<file path="config.mk">
export PLATFORM = ihp-sg13g2
export DESIGN_NAME = tlb_miss_walker
export DESIGN_NICKNAME = d
export VERILOG_FILES = /design/src/rtl/tlb_miss_walker.sv
export SDC_FILE = /design/constraint.sdc
export NUM_CORES = 1
export LEC_CHECK = 0
export BUFFER_PORTS_ARGS = -buffer_cell sg13g2_buf_2
export CAP_MARGIN = 0
export CORE_ASPECT_RATIO = 1.25
export CORE_MARGIN = 25
export CORE_UTILIZATION = 50
export DETAILED_ROUTE_END_ITERATION = 10
export PLACE_DENSITY = 0.78
export SLEW_MARGIN = 40
export SYNTH_ARGS = -nofsm -noshare
export SYNTH_HDL_FRONTEND = slang
export SYNTH_SLANG_ARGS = --single-unit
export TNS_END_PERCENT = 10
</file>
<file path="constraint.sdc">
create_clock -name clock -period 2.4 [get_ports clock]
set_input_delay 0.48 -clock clock [delete_from_list [all_inputs] [get_ports clock]]
set_output_delay 0.48 -clock clock [all_outputs]
set_load 0.005 [all_outputs]
</file>
<file path="src/rtl/tlb_miss_walker.sv">
// Page-table walker for TLB misses. It keeps one outstanding miss per
// hardware thread and picks the next walk round-robin. Each walk reads one
// PTE over a single-outstanding memory port. The walk ends with either a
// one-cycle refill pulse towards tlb_cache or a one-cycle page-fault pulse.
//
// new_tlb_info is packed as {virt_addr, phy_addr}: virt_addr occupies the
// upper VADDR_W bits and phy_addr the lower PADDR_W bits.
module tlb_miss_walker #(
  parameter int THREADS  = 4,
  parameter int TID_W    = 2,
  parameter int VADDR_W  = 32,
  parameter int PADDR_W  = 20,
  parameter int OFFSET_W = 12,
  parameter int PTE_W    = 32
) (
  input  logic                       clock,
  input  logic                       reset,
  input  logic [PADDR_W-1:0]         ptbr,
  input  logic                       flush,
  input  logic                       miss_valid,
  input  logic [TID_W-1:0]           miss_thread_id,
  input  logic [VADDR_W-1:0]         miss_virt_addr,
  output logic [THREADS-1:0]         pending,
  output logic                       mem_req_valid,
  output logic [PADDR_W-1:0]         mem_req_addr,
  input  logic                       mem_req_ready,
  input  logic                       mem_rsp_valid,
  input  logic [PTE_W-1:0]           mem_rsp_data,
  output logic                       new_tlb_entry,
  output logic [TID_W-1:0]           new_tlb_thread_id,
  output logic [VADDR_W+PADDR_W-1:0] new_tlb_info,
  output logic                       page_fault,
  output logic [TID_W-1:0]           page_fault_thread_id,
  output logic [VADDR_W-1:0]         page_fault_addr
);

  localparam int VPN_W = VADDR_W - OFFSET_W;
  localparam int PPN_W = PADDR_W - OFFSET_W;

  typedef enum logic [2:0] {
    S_IDLE,
    S_SEND,
    S_WAIT,
    S_FILL,
    S_DRAIN
  } state_t;

  // PTE address: table base plus 4 bytes per virtual page number, wrapping
  // modulo 2^PADDR_W.
  function automatic logic [PADDR_W-1:0] pte_addr(
    input logic [PADDR_W-1:0] base,
    input logic [VPN_W-1:0]   vpn
  );
    logic [VPN_W+1:0] vpn_x4;
    vpn_x4 = {vpn, 2'b00};
    return base + PADDR_W'(vpn_x4);
  endfunction

  // Physical address: frame number from the PTE, offset from the VA.
  function automatic logic [PADDR_W-1:0] phys_addr(
    input logic [PPN_W-1:0]    ppn,
    input logic [OFFSET_W-1:0] offset
  );
    return {ppn, offset};
  endfunction

  // Round-robin pick. It starts one past the last served thread and wraps.
  // The result is {found, tid}. The downward loop lets the nearest
  // candidate win, and the offset THREADS (the last served thread itself)
  // has the lowest priority.
  function automatic logic [TID_W:0] rr_pick(
    input logic [THREADS-1:0] req,
    input logic [TID_W-1:0]   last
  );
    logic [TID_W-1:0] idx;
    logic [TID_W:0]   res;
    res = '0;
    for (int i = THREADS; i >= 1; i--) begin
      idx = last + TID_W'(i);
      if (req[idx]) res = {1'b1, idx};
    end
    return res;
  endfunction

  state_t               state_q, state_d;
  logic [THREADS-1:0]   pending_q, pending_d;
  logic [THREADS-1:0]   clr;
  logic                 miss_take;
  logic [VADDR_W-1:0]   va_q [THREADS];
  logic [TID_W-1:0]     last_q, last_d;
  logic [TID_W-1:0]     cur_tid_q, cur_tid_d;
  logic [VADDR_W-1:0]   cur_va_q, cur_va_d;
  logic [TID_W:0]       pick;
  logic                 ent_q, ent_d;
  logic                 flt_q, flt_d;
  logic [TID_W-1:0]     out_tid_q, out_tid_d;
  logic [VADDR_W-1:0]   out_va_q, out_va_d;
  logic [PADDR_W-1:0]   out_pa_q, out_pa_d;

  // Only PTE[0] and the frame-number field carry meaning for the walker.
  logic unused_pte_bits;
  assign unused_pte_bits = ^mem_rsp_data;

  // Walk sequencing. The FILL outcome is registered on the WAIT->FILL edge,
  // so the pulses leave the block from flops.
  always_comb begin
    state_d   = state_q;
    last_d    = last_q;
    cur_tid_d = cur_tid_q;
    cur_va_d  = cur_va_q;
    ent_d     = 1'b0;
    flt_d     = 1'b0;
    out_tid_d = '0;
    out_va_d  = '0;
    out_pa_d  = '0;
    clr       = '0;
    pick      = rr_pick(pending_q, last_q);
    unique case (state_q)
      S_IDLE: begin
        if (!flush && pick[TID_W]) begin
          state_d   = S_SEND;
          cur_tid_d = pick[TID_W-1:0];
          cur_va_d  = va_q[pick[TID_W-1:0]];
        end
      end
      S_SEND: begin
        // No handshake can have completed yet, so a flush may simply
        // withdraw the request.
        if (flush)              state_d = S_IDLE;
        else if (mem_req_ready) state_d = S_WAIT;
      end
      S_WAIT: begin
        if (mem_rsp_valid) begin
          if (flush) begin
            // The response arrives together with the flush. It is consumed
            // here and dropped, so nothing is left in flight to drain.
            state_d = S_IDLE;
          end else begin
            state_d   = S_FILL;
            ent_d     = mem_rsp_data[0];
            flt_d     = ~mem_rsp_data[0];
            out_tid_d = cur_tid_q;
            out_va_d  = cur_va_q;
            out_pa_d  = phys_addr(mem_rsp_data[PADDR_W-1:OFFSET_W],
                                  cur_va_q[OFFSET_W-1:0]);
          end
        end else if (flush) begin
          state_d = S_DRAIN;
        end
      end
      S_FILL: begin
        state_d = S_IDLE;
        if (!flush) begin
          last_d         = cur_tid_q;
          clr[cur_tid_q] = 1'b1;
        end
      end
      S_DRAIN: begin
        if (mem_rsp_valid) state_d = S_IDLE;
      end
      default: state_d = S_IDLE;
    endcase
  end

  // Miss capture. A miss that lands on its own thread's clearing cycle wins
  // over the clear. A flush drops both the pending bits and any new miss.
  always_comb begin
    miss_take = miss_valid && !flush &&
                (!pending_q[miss_thread_id] || clr[miss_thread_id]);
    pending_d = flush ? '0 : (pending_q & ~clr);
    if (miss_take) pending_d[miss_thread_id] = 1'b1;
  end

  // Per-thread VA storage and the in-flight walk operands (no reset needed).
  always_ff @(posedge clock) begin
    if (miss_take) va_q[miss_thread_id] <= miss_virt_addr;
    cur_tid_q <= cur_tid_d;
    cur_va_q  <= cur_va_d;
  end

  // Control state and registered FILL outputs.
  always_ff @(posedge clock) begin
    if (reset) begin
      state_q   <= S_IDLE;
      pending_q <= '0;
      last_q    <= TID_W'(THREADS - 1);
      ent_q     <= 1'b0;
      flt_q     <= 1'b0;
      out_tid_q <= '0;
      out_va_q  <= '0;
      out_pa_q  <= '0;
    end else begin
      state_q   <= state_d;
      pending_q <= pending_d;
      last_q    <= last_d;
      ent_q     <= ent_d;
      flt_q     <= flt_d;
      out_tid_q <= out_tid_d;
      out_va_q  <= out_va_d;
      out_pa_q  <= out_pa_d;
    end
  end

  assign pending       = pending_q;
  // The request is withdrawn in a flush cycle, so a flushed SEND can never
  // complete a handshake that would leave a response in flight.
  assign mem_req_valid = (state_q == S_SEND) && !flush;
  assign mem_req_addr  = mem_req_valid ?
                         pte_addr(ptbr, cur_va_q[VADDR_W-1:OFFSET_W]) : '0;

  // A flush that arrives in the FILL cycle suppresses that cycle's pulse.
  assign new_tlb_entry        = ent_q && !flush;
  assign new_tlb_thread_id    = new_tlb_entry ? out_tid_q : '0;
  assign new_tlb_info         = new_tlb_entry ? {out_va_q, out_pa_q} : '0;
  assign page_fault           = flt_q && !flush;
  assign page_fault_thread_id = page_fault ? out_tid_q : '0;
  assign page_fault_addr      = page_fault ? out_va_q : '0;

endmodule

</file>
---- Word-level counts from Yosys, hierarchy flattened ----
Memories as Yosys holds them, arrays and structs flattened. A register that Yosys moved wholly into a read port is not among the register bits.
Index checks and enable logic that the tools add are counted.
storage, ports and cells
  output and inout bits ................... 115
  flip-flop bits (word level) ............. 67
  logic and storage cells ................. 92
  memories ................................ 1
  input port bits ......................... 92
  RAM bits ................................ 128
cells by class
  equal/unequal tests ..................... 8
  add/sub/neg operators ................... 4
  bitwise operators ....................... 7
  multiplexer cells ....................... 39
  magnitude comparators ................... 8
  reductions and logical operators ........ 16
memories
  memory  depth  width  read ports  clocked after memory_dff  write ports  line  text
  va_q    4      32     1           1                         1            89    logic [VADDR_W-1:0] va_q [THREADS];
operators by type and width
  cell                   count
  $mux W52               1
  $mux W32               1
  $mux W3                10
  $add A20 B20 Y20       1
  $mux W20               1
  $lt A2 B3 Y1 const B   6
  $mux W4                4
  $bmux W1 S2            6
  $pmux W3 S4            1
  $mux W1                10
  $logic_and A1 B1 Y1    8
  $eq A3 B2 Y1 const B   2
  $mux W2                3
  $ne A3 B3 Y1 const B   2
  $add A2 B2 Y2 const B  2
  $and A4 B4 Y4          1
  $demux W1 S2           2
  $ge A2 B1 Y1 const B   2
  $ne A2 B2 Y1 const B   2
  $not A1 Y1             4
  $not A4 Y4             1
  $or A4 B4 Y4           1
  $reduce_and A2 Y1      2
  $reduce_and A4 Y1      1
  7 further kinds        8

---- Logic depth before layout (Yosys ltp) ----
Gate-level depths: netlist of the first run.
  depth after elaboration ................. 12
  gate-level depth with buffers ........... 12
  depth with buffers taken out ............ 11

---- Worst setup path after synthesis of the first run ----
No wires, ideal clock.
  path kind ............................... in2out
  from .................................... in ptbr[6]
  to ...................................... out mem_req_addr[19]
  path buffers ............................ 0
  stages .................................. 11
  setup slack ............................. 0.075 ns
  arrival ................................. 1.845 ns
  data required time ...................... 1.920 ns
  path through ............................ and2_1 > a221oi_1 > nand2b_1 > a221oi_1 > nand2_2 > o21ai_1 > a221oi_1 > nor4_1 > or4_2 > a21o_1 > nand4_1
on the way
  word-level cells in the longest chain between the ends .. 2
RTL lines
  item                line  text
  start: declaration  18    input logic [PADDR_W-1:0] ptbr,
  $add A20 B20 Y20    56    return base + PADDR_W'(vpn_x4);
  $mux W20            208   assign mem_req_addr = mem_req_valid ?
  end: declaration    25    output logic [PADDR_W-1:0] mem_req_addr,
No other way between the ends.

---- Worst setup path in the final report of the first run ----
  from .................................... in ptbr[6]
  to ...................................... out mem_req_addr[15]
The elaborated chain is that of the path after synthesis.

==> results of run 1 <==
cells in the mapped netlist:
cell | n | area [um^2]
or4_1 | 1 | 14.5
buf_4 | 4 | 58.1
or2_1 | 4 | 36.3
or2_2 | 1 | 10.9
buf_1 | 58 | 421
and2_1 | 125 | 1130
nand3_1 | 13 | 118
nor2b_1 | 10 | 90.7
dfrbpq_1 | 215 | 10500
nand2_2 | 1 | 10.9
nor2_1 | 38 | 276
tiehi | 1 | 7.26
nand2b_1 | 6 | 54.4
nor4_1 | 7 | 76.2
mux4_1 | 33 | 1260
mux2_2 | 1 | 20.0
a221oi_1 | 4 | 58.1
inv_1 | 17 | 92.5
nand4_1 | 2 | 21.8
a22oi_1 | 5 | 54.2
inv_2 | 1 | 7.26
nor3_1 | 10 | 90.7
mux2_1 | 160 | 2900
a21o_1 | 3 | 38.1
xnor2_1 | 25 | 363
nand2b_2 | 1 | 14.5
o21ai_1 | 26 | 236
nand3b_1 | 1 | 12.7
buf_8 | 4 | 94.3
nand2_1 | 17 | 123
a21oi_1 | 19 | 172
or4_2 | 1 | 16.3
buf_2 | 12 | 109
xor2_1 | 8 | 116
report_power, final:
part	internal, mW	total (mW)	switching (mW)
clock network	1.84	2.82	0.979
logic	1.02	1.76	0.741
registers	5.89	6.24	0.348
state kept, by name, indices dropped and copies added, names as in the netlist:
signal,flops
cur_tid_q,2
cur_va_q,32
ent_q,1
flt_q,1
last_q,2
out_pa_q,8
out_tid_q,2
out_va_q,32
pending,4
state_q,3
va_q,128
routing by layer:
layer | up-vias | share of wire, %
Metal1 | 3792 | -
Metal2 | 2992 | 53
Metal3 | 83 | 45
Metal4 | 0 | 1.7
Metal5 | - | 0
path summary, 6_finish.rpt:
| path | slack, ns | start | endpoint | cells after the start |
|---|---|---|---|---|
| hold / removal | 0.27 | cur_va_q[6] | out_va_q[6] | 1 |
| setup reg to reg | 0.52 | state_q[2] | va_q[1][22] | 9 |
| hold reg to reg | 0.27 | cur_va_q[6] | out_va_q[6] | 1 |
| setup / recovery | -0.18 | ptbr[6] | mem_req_addr[15] | 18 |
per-stage QoR:
stage | utilization [%] | TNS (ns) | hold WS (ns)
3_3_place_gp | 60.2 | -0.847 | 0.266
5_1_grt | 65.1 | -2.89 | 0.284
2_1_floorplan | - | 0 | 0.254
3_5_place_dp | 60.2 | -1.08 | 0.268
6_report | 65.1 | -1.12 | 0.266
4_1_cts | 64.8 | -0.883 | 0.274
final cells by class:
cell class,count,area [um^2]
timing repair buffer,299,2690
fill,1692,12700
clock inverter,1,5.44
inverter,18,99.8
clock buffer,33,1390
tie,215,1560
multi-input combinational,522,7380
sequential,215,10500
logic make-up after synthesis:
kind of cell / Yosys count
AOI/OAI and AO/OA: 57
muxes: 194
xor gates and xnor gates: 33
DFF: 215
and+or+nand+nor: 238
buffers and inverters: 96
other: 1
repair_timing:
action | in CTS | in global routing
gates resized for setup | 16 | 11
pin swaps | 20 | 9
setup buffers | 24 | 5
hold buffers | 0 | 0
endpoints found under the setup margin | 6 | 13
==> results.ini, run 1 <==
[outcome]
outcome=finished, violations left
violations=setup timing

[logic_synthesis]
synth-simple-area-share_pct=11.3
syn_area_per_cell_um2=22.4
synthMuxAreaShare_pct=22.4
synth-warning-count=1
ys_ff_latch=215
synth-compound-area-share_pct=3.00
synth_comb_area_leader=multiplexers
synth_cells=834
synth_cell_type_count=34
synthXorXnorAreaFrac_pct=2.57
syn_area_um2=18600
seq_area_frac_synth_pct=56.5

[clock_tree]
clk_latency_ns=0.30
clock_sinks=215
clock_tree.buffer_depth=3
tritoncts=done
cts_buffers=32
clk_pin_slew_worst_paths_ns=0.03
ctsRootBufferMaster=buf_8
htree_levels=2

[drt]
metal2_length_um=18600
wl_um=34900
viasPerCell=5.27
via_count=6867
wire_per_inst_um=26.8
dr.pass1.iters=7
antenna_left=0
post-route-drc-count=0
wl_metal4_um=585
metal3RoutedLength_um=15700
drt_iter0_drc=341

[setup_path]
crit_arrival_ns=2.10
cp_slowest_cell=a221oi_1
worstPathRequired_ns=1.92
cp_max_fo=3
startpoint_type=input port
crit_buf_inv=7
cpPeakStageDelay_ns=0.16
path_delay_family=compound AO/OA/AOI/OAI gates
crit_top_cell=buf_1
crit_type=input port to output pin
endpoint_kind=output pin
cp_cell_sequence=buf_8, and2_2, o21ai_1, buf_1, nor3_2, a221oi_1, nand2_2, o21ai_1, buf_1, buf_1, buf_1, buf_2, a21oi_2, a21o_1, o21ai_1, xnor2_1, nor2_1, buf_2

[final_layout]
n_antenna_cell=0
final_cells=1303
final_cell_mix=tiehi, dfrbpq_1, buf_2
drive_above_1_share_pct=20.2
final_net_count=1395
area_growth_pct=27.0
final_common_cell=tiehi
final_area_um2=23700

[timing]
fin_worst_skew_ns=0.00771
setup_violations=10
drv_slew=0
setup_ws_ns=-0.181
finalHoldViolations=0
fmax_mhz=387
drv_fanout=0
worstMarginPinSlew_ns=0.626
finalCriticalPeriod_ns=2.58
rsz0062_at_grt=true
relSlewSlack_pct=75.0
post-route-period-util_pct=108

[global_routing]
grt_max_degree=9
antenna_found_initial=0
grt_util_metal2_pct=19.0
grt.metal3_usage_pct=12.3
grt.busiest_layer=Metal2
grt_overflow=0
grt_pass1_wl_um=52000
grt_pass1_vias=7250
grtUsageTotal_pct=7.69
metal4_usage_pct=0.112

[placed_design]
finalWeightedCongestion=0.547
dp_cells=1242
place.detailed.hpwl_um=27800
port_buffers=183
dpl_worst_slack_ns=-0.274
placed_cell_area_um2=21900

[die]
tap_cells=0
die-height_um=266
floorplan.initialDensity_pct=51.2
fp.dieW_um=223
core-area_um2=36400
rows=56
num_io_pins=207
fp.dieArea_um2=59200

[power]
p_per_area_nw_per_um2=457
peakVddDrop_uv=7380
power_mw=10.8
p_leak_nw=970

[run]
cap_violations=0

[worst_hold_path]
hold_path_class=flip-flop to flip-flop

Power figures use the tool's default switching activity.
==> inputs of run 2 (changes only) <==
Settings changed: CELL_PAD_IN_SITES_DETAIL_PLACEMENT from default to 0, CELL_PAD_IN_SITES_GLOBAL_PLACEMENT from default to 1, PLACE_DENSITY 0.78 to default, PLACE_DENSITY_LB_ADDON from default to 0.1.
Clock period 2.4 ns to 3.34 ns, I/O delays scaled along.
==> run 2 against run 1 <==
Effect of this change: the run now ends clean; critical path type unchanged; clock-buffer cell count unchanged; critical endpoint is now mem_req_addr[19]; wire length down 0.54%; die area unchanged; register-to-register slack better by 0.73 ns; largest power group unchanged; global-route usage about the same; core utilization down 1.9 points; critical path depth down 5; non-clock buffer count down 59; sequential power down 28%.
==> results.ini, run 2 (synthesis gave the netlist of run 1 again) <==
[outcome]
outcome=finished clean

[power]
p_leak_nw=990
peakVddDrop_uv=3280
power_mw=7.58
p_per_area_nw_per_um2=330

[global_routing]
grtUsageTotal_pct=7.73
grt_overflow=0
grt_max_degree=9
antenna_found_initial=0
grt_pass1_wl_um=52100
grt_pass1_vias=7232

[drt]
dr.pass1.iters=4
wl_um=34700
viasPerCell=5.33
wire_per_inst_um=27.9
post-route-drc-count=0
via_count=6632
drt_iter0_drc=208
antenna_left=0

[clock_tree]
tritoncts=done
ctsRootBufferMaster=buf_8
cts_resized=0
cts-hold-fix-buffers=0
clock_tree.buffer_depth=3
cts_buffers=32
cts_setup_buffers=0
htree_levels=2
clk_pin_slew_worst_paths_ns=0.03
clock_sinks=215
clk_latency_ns=0.30

[timing]
setup_violations=0
relSlewSlack_pct=74.4
worstMarginPinSlew_ns=0.643
rsz0062_at_grt=false
fmax_mhz=323
fin_setup_tns_ns=0
finalCriticalPeriod_ns=3.10
setup_ws_ns=0.240
post-route-period-util_pct=92.8
drv_slew=0
drv_fanout=0
finalHoldViolations=0
fin_worst_skew_ns=0.00638
hold_ws_ns=0.272

[final_layout]
nFillCells=1788
final_cells=1244
reg_top3=va_q x128, cur_va_q x32, out_va_q x32
area_growth_pct=23.3
final_cell_mix=dfrbpq_1, tiehi, buf_2
largest_reg_flops=128
top_register=va_q
multi_input_area_um2=7320
final_net_count=1336
n_antenna_cell=0
ff_latch_area_um2=10500
drive_above_1_share_pct=18.1

[die]
core-area_um2=36400
num_io_pins=207
fp.dieArea_um2=59200
fp.dieW_um=223
die-height_um=266
tap_cells=0
floorplan.initialDensity_pct=51.2
rows=56

[placed_design]
dpl_worst_slack_ns=0.220
place.detailed.hpwl_um=27600
port_buffers=183
finalWeightedCongestion=0.537
dp_cells=1210

[setup_path]
endpoint_kind=output pin
startpoint_type=input port
cp_max_fo=5
worstPathRequired_ns=2.67
r2r_setup_slack_ns=1.25
crit_arrival_ns=2.43
crit_type=input port to output pin

[worst_hold_path]
hold_path_class=flip-flop to flip-flop

[run]
cap_violations=0

-- run 2: changes by cell type in the layout (fill, tap and decap cells not counted), sizes merged --
cell / previous run / this run
buf: 332 / 273
-- run 2: through the flow --
stage	cell area [um^2]	utilization, %
floorplan	20200	-
global placement	21600	59.4
detailed placement	21600	59.4
CTS	23000	63.2
global route	23000	63.2
finish	23000	63.2
-- run 2: report_power, final --
group,switching [mW],internal (mW)
registers,0.265,4.23
clock network,0.718,1.32
logic,0.438,0.613
total,1.42,6.16
-- run 2: worst paths after layout --
kind,endpoint,cells past startpoint,startpoint
worst max-delay path,mem_req_addr[19],13,ptbr[3]
worst min-delay path,out_va_q[9],1,cur_va_q[9]
worst max register to register,va_q[1][23],10,state_q[2]
worst min register to register,out_va_q[9],1,cur_va_q[9]
-- run 2: routing by layer --
layer / routed length (um) / share of wire [%] / vias to the layer above / track usage (%)
Metal5: 0 / 0 / - / 0
Metal4: 176 / 0.51 / 0 / 0
Metal3: 16200 / 47 / 37 / 12.8
Metal2: 18400 / 53 / 2934 / 18.6
Metal1: - / - / 3661 / -
-- run 2: worst max-delay path, cell delays in order --
cell	delay, ns
buf_2	0.08
a22oi_1	0.09
nor3_1	0.09
nand2b_1	0.14
a221oi_1	0.17
nand2_2	0.10
o21ai_1	0.25
a221oi_1	0.20
nor4_1	0.19
or4_2	0.16
a21o_1	0.08
nand4_1	0.10
buf_2	0.11
-- run 2: area by class of cell --
cell class	count	share of cell area, %
flip-flops and latches	215	45.8
inverters	18	0.434
clock inverters	1	0.0237
tie cells	215	6.79
clock buffers	33	6.04
repair buffers	240	9.05
multi-input cells	522	31.8
